===== src/rtl/logic_op_pkg.sv =====
// rtl/logic_op_pkg.sv - op encodings and the shared bitwise operation function
package logic_op_pkg;

    localparam logic [1:0] OP_AND  = 2'd0;
    localparam logic [1:0] OP_OR   = 2'd1;
    localparam logic [1:0] OP_XOR  = 2'd2;
    localparam logic [1:0] OP_NAND = 2'd3;

    // Callers zero-extend operands to this width and truncate the result back.
    // Every op is bitwise, so the upper bits never reach the low bits.
    localparam int LOP_MAX_WIDTH = 256;

    function automatic logic [LOP_MAX_WIDTH-1:0] logic_op_f(
        input logic [1:0]               op,
        input logic [LOP_MAX_WIDTH-1:0] a,
        input logic [LOP_MAX_WIDTH-1:0] b
    );
        logic [LOP_MAX_WIDTH-1:0] y;
        case (op)
            OP_AND:  y = a & b;
            OP_OR:   y = a | b;
            OP_XOR:  y = a ^ b;
            default: y = ~(a & b);
        endcase
        return y;
    endfunction

endpackage


===== src/rtl/logic_op_stage.sv =====
// rtl/logic_op_stage.sv - one valid/data register of the handshake pipeline
module logic_op_stage
    import logic_op_pkg::*;
#(
    parameter int WIDTH = 8
) (
    input  logic             clk,
    input  logic             rst,
    input  logic             advance,
    input  logic             up_valid,
    input  logic [WIDTH-1:0] up_data,
    output logic             valid,
    output logic [WIDTH-1:0] data
);

    // Data only moves with a valid item, so an emptied stage keeps its last value
    // and the tail output does not toggle on bubbles.
    always_ff @(posedge clk) begin
        if (rst) begin
            valid <= 1'b0;
            data  <= '0;
        end else if (advance) begin
            valid <= up_valid;
            if (up_valid) begin
                data <= up_data;
            end
        end
    end

endmodule


===== src/rtl/logic_op_pipe.sv =====
// rtl/logic_op_pipe.sv - bitwise op with combinational, registered and valid/ready pipelined outputs
module logic_op_pipe
    import logic_op_pkg::*;
#(
    parameter int WIDTH = 8,
    parameter int DEPTH = 2
) (
    input  logic             clk,
    input  logic             rst,
    input  logic [1:0]       op,
    input  logic [WIDTH-1:0] a,
    input  logic [WIDTH-1:0] b,
    output logic [WIDTH-1:0] comb_y,
    output logic [WIDTH-1:0] reg_y,
    input  logic             in_valid,
    output logic             in_ready,
    output logic             out_valid,
    input  logic             out_ready,
    output logic [WIDTH-1:0] out_y,
    output logic             out_zero,
    output logic             busy
);

    logic [WIDTH-1:0] op_y;
    logic [DEPTH:0]   advance;
    logic [DEPTH-1:0] stage_valid;
    logic [WIDTH-1:0] stage_data [DEPTH];

    assign op_y   = WIDTH'(logic_op_f(op, LOP_MAX_WIDTH'(a), LOP_MAX_WIDTH'(b)));
    assign comb_y = op_y;

    always_ff @(posedge clk) begin
        if (rst) begin
            reg_y <= '0;
        end else begin
            reg_y <= op_y;
        end
    end

    // Ready ripples from the tail in one cycle: a stage may take a new item when it
    // is empty or its own item moves on, which lets empty stages absorb bubbles.
    always_comb begin
        advance[DEPTH] = out_ready;
        for (int k = DEPTH - 1; k >= 0; k--) begin
            advance[k] = ~stage_valid[k] | advance[k+1];
        end
    end

    assign in_ready = advance[0] & ~rst;

    for (genvar k = 0; k < DEPTH; k++) begin : g_stage
        logic             up_valid;
        logic [WIDTH-1:0] up_data;

        if (k == 0) begin : g_head
            assign up_valid = in_valid & in_ready;
            assign up_data  = op_y;
        end else begin : g_body
            assign up_valid = stage_valid[k-1];
            assign up_data  = stage_data[k-1];
        end

        logic_op_stage #(
            .WIDTH(WIDTH)
        ) u_stage (
            .clk      (clk),
            .rst      (rst),
            .advance  (advance[k]),
            .up_valid (up_valid),
            .up_data  (up_data),
            .valid    (stage_valid[k]),
            .data     (stage_data[k])
        );
    end

    assign out_valid = stage_valid[DEPTH-1];
    assign out_y     = stage_data[DEPTH-1];
    assign out_zero  = out_valid & (out_y == '0);
    assign busy      = |stage_valid;

endmodule


===== config.mk =====
export PLATFORM = asap7
export DESIGN_NAME = logic_op_pipe
export DESIGN_NICKNAME = d
export VERILOG_FILES = /design/src/rtl/logic_op_pkg.sv /design/src/rtl/logic_op_stage.sv /design/src/rtl/logic_op_pipe.sv
export SDC_FILE = /design/constraint.sdc
export NUM_CORES = 1
export LEC_CHECK = 0
export ABC_AREA = 1
export BUFFER_PORTS_ARGS = -buffer_cell BUFx2_ASAP7_75t_R
export CAP_MARGIN = 5
export CELL_PAD_IN_SITES_DETAIL_PLACEMENT = 0
export CELL_PAD_IN_SITES_GLOBAL_PLACEMENT = 1
export CORE_ASPECT_RATIO = 1.4
export CORE_MARGIN = 0.75
export CORE_UTILIZATION = 40
export CORNER = BC
export DETAILED_ROUTE_END_ITERATION = 7
export GPL_TIMING_DRIVEN = 0
export PLACE_DENSITY = 0.9
export SYNTH_ARGS = -nofsm -noshare
export SYNTH_HDL_FRONTEND = slang
export SYNTH_SLANG_ARGS = --single-unit

===== constraint.sdc =====
# times in ps, capacitances in fF
create_clock -name clk -period 197 [get_ports clk]
set_input_delay 59.1 -clock clk [delete_from_list [all_inputs] [get_ports clk]]
set_output_delay 59.1 -clock clk [all_outputs]
set_load 2 [all_outputs]

* Word-level counts from Yosys, hierarchy flattened
Cells that the tools add are included.
Storage, ports and cells: register bits 26, output and inout port bits 28, input port bits 22
Operators by class: multiplexer cells 1, equal/unequal tests 2, reductions and logical operators 5, bitwise logic cells 12
Operator list (count):
- one-hot mux 8 bit (3 select lines) | 1
- bitwise AND 8 bit | 1
- logical NOT 8 bit | 1
- inverter 8 bit | 1
- bitwise OR 8 bit | 1
- XOR 8 bit | 1
- AND reduction 2 bit | 2
- bitwise AND 1 bit | 3
- inverter 1 bit | 3
- == test 2 x 1 -> 1 bit (second input constant) | 1
- == test 2 bit (second input constant) | 1
- logical NOT 2 bit | 1
- bitwise OR 1 bit | 2
- OR reduction 2 bit | 1

* Logic depth before layout (Yosys ltp)
depth in word-level cells 6, gate-level depth with buffers 7, mapped depth without buffers 6

* Modules after synthesis
From an unflattened synthesis, not the netlist that was laid out.
Second synthesis, totals: cells, all modules 240, area, all modules 29.102 µm²
Modules (own cells, without submodules):
- logic_op_stage | area an instance 7.859 µm², instances 2, sequential area each 2.624 µm², cells each 59
- logic_op_pipe | area an instance 13.384 µm², instances 1, sequential area each 2.333 µm², cells each 122

* Worst setup path before layout
No wires, ideal clock.
path kind input -> output, start point input port op[0], end point output port comb_y[0], data required time 137.9 ps, arrival time 140.1 ps, path slack -2.2 ps, path buffers 1, stages on the path 6, cells stage by stage BUFx3 -> INVx1 -> OA21x2 -> NAND2x1 -> NAND2x1 -> INVx1
Between the ends: longest elaborated chain between the ends 2
RTL lines:
- start: declaration | line logic_op_pipe.sv:10 | input logic [1:0] op,
- == test 2 bit (tied with other cells) | line logic_op_pkg.sv:19 | case (op)
- one-hot mux 8 bit (3 select lines) (*) | line logic_op_pkg.sv:19
- end: declaration | line logic_op_pipe.sv:13 | output logic [WIDTH-1:0] comb_y,
Every way passes the cells marked *; elsewhere a longest branch is shown, timed or not.

* Final worst setup path
start point input port op[1], end point output port comb_y[2]
Same word-level chain as after synthesis.

==> summary.md <==
| Metric | Value |
|---|---|
| Number of max-cap violations | `0` |
| Final Setup Violations | `2` |
| Die Area | `roughly 80 um2` |
| Async SR Flop Fraction | `0%` |
| CTS clk-pin slew, worst paths | `29 ps` |
| Worst hold-check path type | `flip-flop to flip-flop` |
| Run status | `finished, violations left` |
| Largest net degree at the start of global routing | `14` |
| Clock skew | `2.71 ps` |
| Relative slew margins | `around four fifths` |
| H-tree level count | `1` |
| Row cnt | `32` |
| Inst Count DP | `just under 300` |
| Commonest cells post-synth | `INVx1 (34), DFFHQNx1 (26), NOR2x1 (21)` |
| IO Pins | `50` |
| Final worst path period need | `between 150 and 200 ps` |
| Yosys top cell area share | `between 30% and 40%` |
| Drt pass-1 iters | `2` |
| Failing checks | `setup timing` |
| Number of synthesized register bits | `26` |
| Wire per inst | `approximately 1.1 um` |
| CP max FO | `5` |
| Total net switching power | `around 150 uW` |
| Mean Syn Cell Area | `roughly 0.12 um2` |
| Fin. max-slew vios | `0` |
| Crit Path Category | `input pin to output pin` |
| Leading area contributor after synthesis | `DFFHQNx1` |
| WP data arrival | `between 100 and 150 ps` |
| Routed via count | `1,563` |
| Total CTS buffers | `3` |
| Max frequency | `roughly 5000 MHz` |
| # hold bufs at CTS | `0` |
| Vias per inst | `4.95` |
| CTS tree | `done` |
| RSZ-0062 raised after global routing | `yes` |
| PD cells | `15,600 nW/um2` |
| Overall routing resource usage | `~5.7%` |
| Top_reg_cell synth | `DFFHQNx1` |
| CTS root buf | `BUFx2` |
| Final Wtd Congestion | `about 0.50` |
| Combinational power share | `between 30% and 40%` |
| Antenna viol nets, final | `0` |
| DRC viols | `0` |
| Sequential Power Share | `approximately 48%` |
| Area Growth Syn to Fin | `34.4%` |
| Hold Fails Final Rpt | `0` |
| Fin crit share | `101%` |
| Core Box Area | `between 50 and 60 um2` |
| Synthesized Nets | `a little over 200` |
| Most frequent cell after synthesis | `INVx1` |
| Synth top area cells | `DFFHQNx1 (34%), NOR2x2 (8.5%), NOR2x1 (8.2%), AOI21x1 (6.8%), OAI21x1 (6.8%)` |
| ANT cells | `0` |
| Sequential area share after synthesis | `34.0%` |
| Clk sink count | `26` |
| Required time of the critical path | `approximately 140 ps` |
| Starting DRC count in detailed routing | `11` |
| Clock latency on the worst-skew pair | `roughly 35 ps` |
| Final setup slack of the worst path | `-2.07 ps` |
| Post-Synthesis Cells | `between 150 and 200` |
| Filler Cell Count | `around 340` |
| Worst setup EP type | `output pin` |
| Pint | `320 uW` |
| Power Total | `468 uW` |
| Clock share of power | `around 16%` |
| Starting Density | `about two fifths` |
| Yosys warns | `1` |
| Die Span X | `between 7 and 8 um` |
| Final nets | `276` |
| IO Port Bufs | `47` |
| First-pass GRT wire length | `between 600 and 700 um` |
| Grt ovf | `0` |
| Die Height | `10.3 um` |
| CTS max path bufs | `2` |
| Fraction of layout cells with a size suffix above 1 | `roughly 48%` |
| Unique masters post-synth | `24` |
| DP HPWL | `just under 300 um` |
| Finished Layout Cells | `roughly 320` |
| Worst-margin pin slew | `roughly 65 ps` |
| Synthesized cell area | `between 20 and 25 um2` |
| Net Sw Frac | `between 30% and 40%` |
| P_leak | `approximately 18 nW` |
| Final wirelength | `between 300 and 400 um` |
| Worst-case vdd ir drop | `approximately 3.5 mV` |
| Startpoint class of the critical path | `input pin` |
| Number of global-route vias before repair | `1,639` |
[layer usage]
metal  vias to the layer above  track usage, %  routed length (um)
M1                         710               -                   -
M2                         764            10.4                 113
M3                          65            13.1                 190
M4                          24            1.93                  25
M5                           0            2.09                  14
M6                           0               0                   0
M7                           -               0                   0
[layout by cell type (no fill, tap or decap)]
cell type / count
BUFx6f: 2
AOI22x1: 2
NOR2x2: 13
OAI22x1: 1
NOR2x1: 21
OAI21x1: 13
BUFx3: 23
OR3x2: 1
INVx3: 1
INVx5: 1
AOI211x1: 1
NAND2x2: 4
NAND2x1: 7
AO22x1: 1
BUFx2: 46
INVx1: 33
AOI21x1: 13
DFFHQNx1: 26
BUFx4f: 1
AND3x1: 2
INVx2: 2
AND4x1: 2
AND2x2: 10
BUFx12f: 3
AO21x1: 10
OA21x2: 13
[worst max-delay path: stages]
cell and delay (ps):
BUFx12f 12, BUFx12f 13, AO21x1 17, NAND2x1 9
NAND2x1 9, INVx1 7, BUFx3 13
[state kept, by name (all words and copies together), names as in the netlist]
register               cells
reg_y                      8
g_stage.u_stage.data      16
g_stage.u_stage.valid      2
[metrics by stage]
| stage | cell area (um2) | utilization (%) | worst slack [ps] | hold WS (ps) | setup TNS [ps] |
|---|---|---|---|---|---|
| after floorplan | 22.5 | - | 0.283 | 37.0 | 0 |
| after global placement | 27.8 | 51.3 | -15.6 | 38.9 | -66.1 |
| after detailed placement | 27.8 | 51.3 | -16.1 | 39.4 | -67.0 |
| after CTS | 29.7 | 54.9 | -3.26 | 46.2 | -8.90 |
| after global routing | 30.0 | 55.4 | -6.49 | 48.2 | -23.5 |
| final | 30.0 | 55.4 | -2.07 | 45.3 | -3.86 |
[worst paths after layout]
path	startpoint	end	slack [ps]	cells past startpoint
min	g_stage[0].u_stage.data[6]	g_stage[1].u_stage.data[6]	45	2
max	op[1]	comb_y[2]	-2	7
max reg2reg	g_stage[1].u_stage.valid	g_stage[1].u_stage.data[1]	43	5
min reg2reg	g_stage[0].u_stage.data[6]	g_stage[1].u_stage.data[6]	45	2
[repair_timing]
| item | 4_1_cts | 5_1_grt |
|---|---|---|
| endpoints found under the setup margin | 10 | 7 |
| cloned | 1 | 0 |
| setup buffers | 15 | 3 |
| gates resized for setup | 10 | 1 |
| pin swaps | 9 | 5 |
[final cells by class]
type | instances | area (um2) | share of cell area, %
multi-input cells | 114 | 12.3 | 40.9
flip-flops and latches | 26 | 7.58 | 25.3
repair buffers | 66 | 5.25 | 17.5
well taps | 64 | 1.87 | 6.22
inverters | 37 | 1.74 | 5.78
plain buffers | 6 | 1.09 | 3.64
clock buffers | 3 | 0.219 | 0.729
[power groups by stage]
stage               clock network [mW]  registers [mW]  logic (mW)
finish                          0.0752           0.223       0.170
floorplan                            0           0.230       0.108
global placement                     0           0.231       0.149
detailed placement                   0           0.231       0.149
global route                    0.0819           0.224       0.180
CTS                             0.0780           0.223       0.169
[cell families (layout without fill, tap and decap cells)]
logic type,count (synthesis),in the layout,share of synthesized area (%)
AOI/OAI and AO/OA,54,54,26.8
DFF,26,26,34.0
and+or+nand+nor,60,60,28.2
buffers and inverters,43,112,11.1
Power figures use the tool's default switching activity.
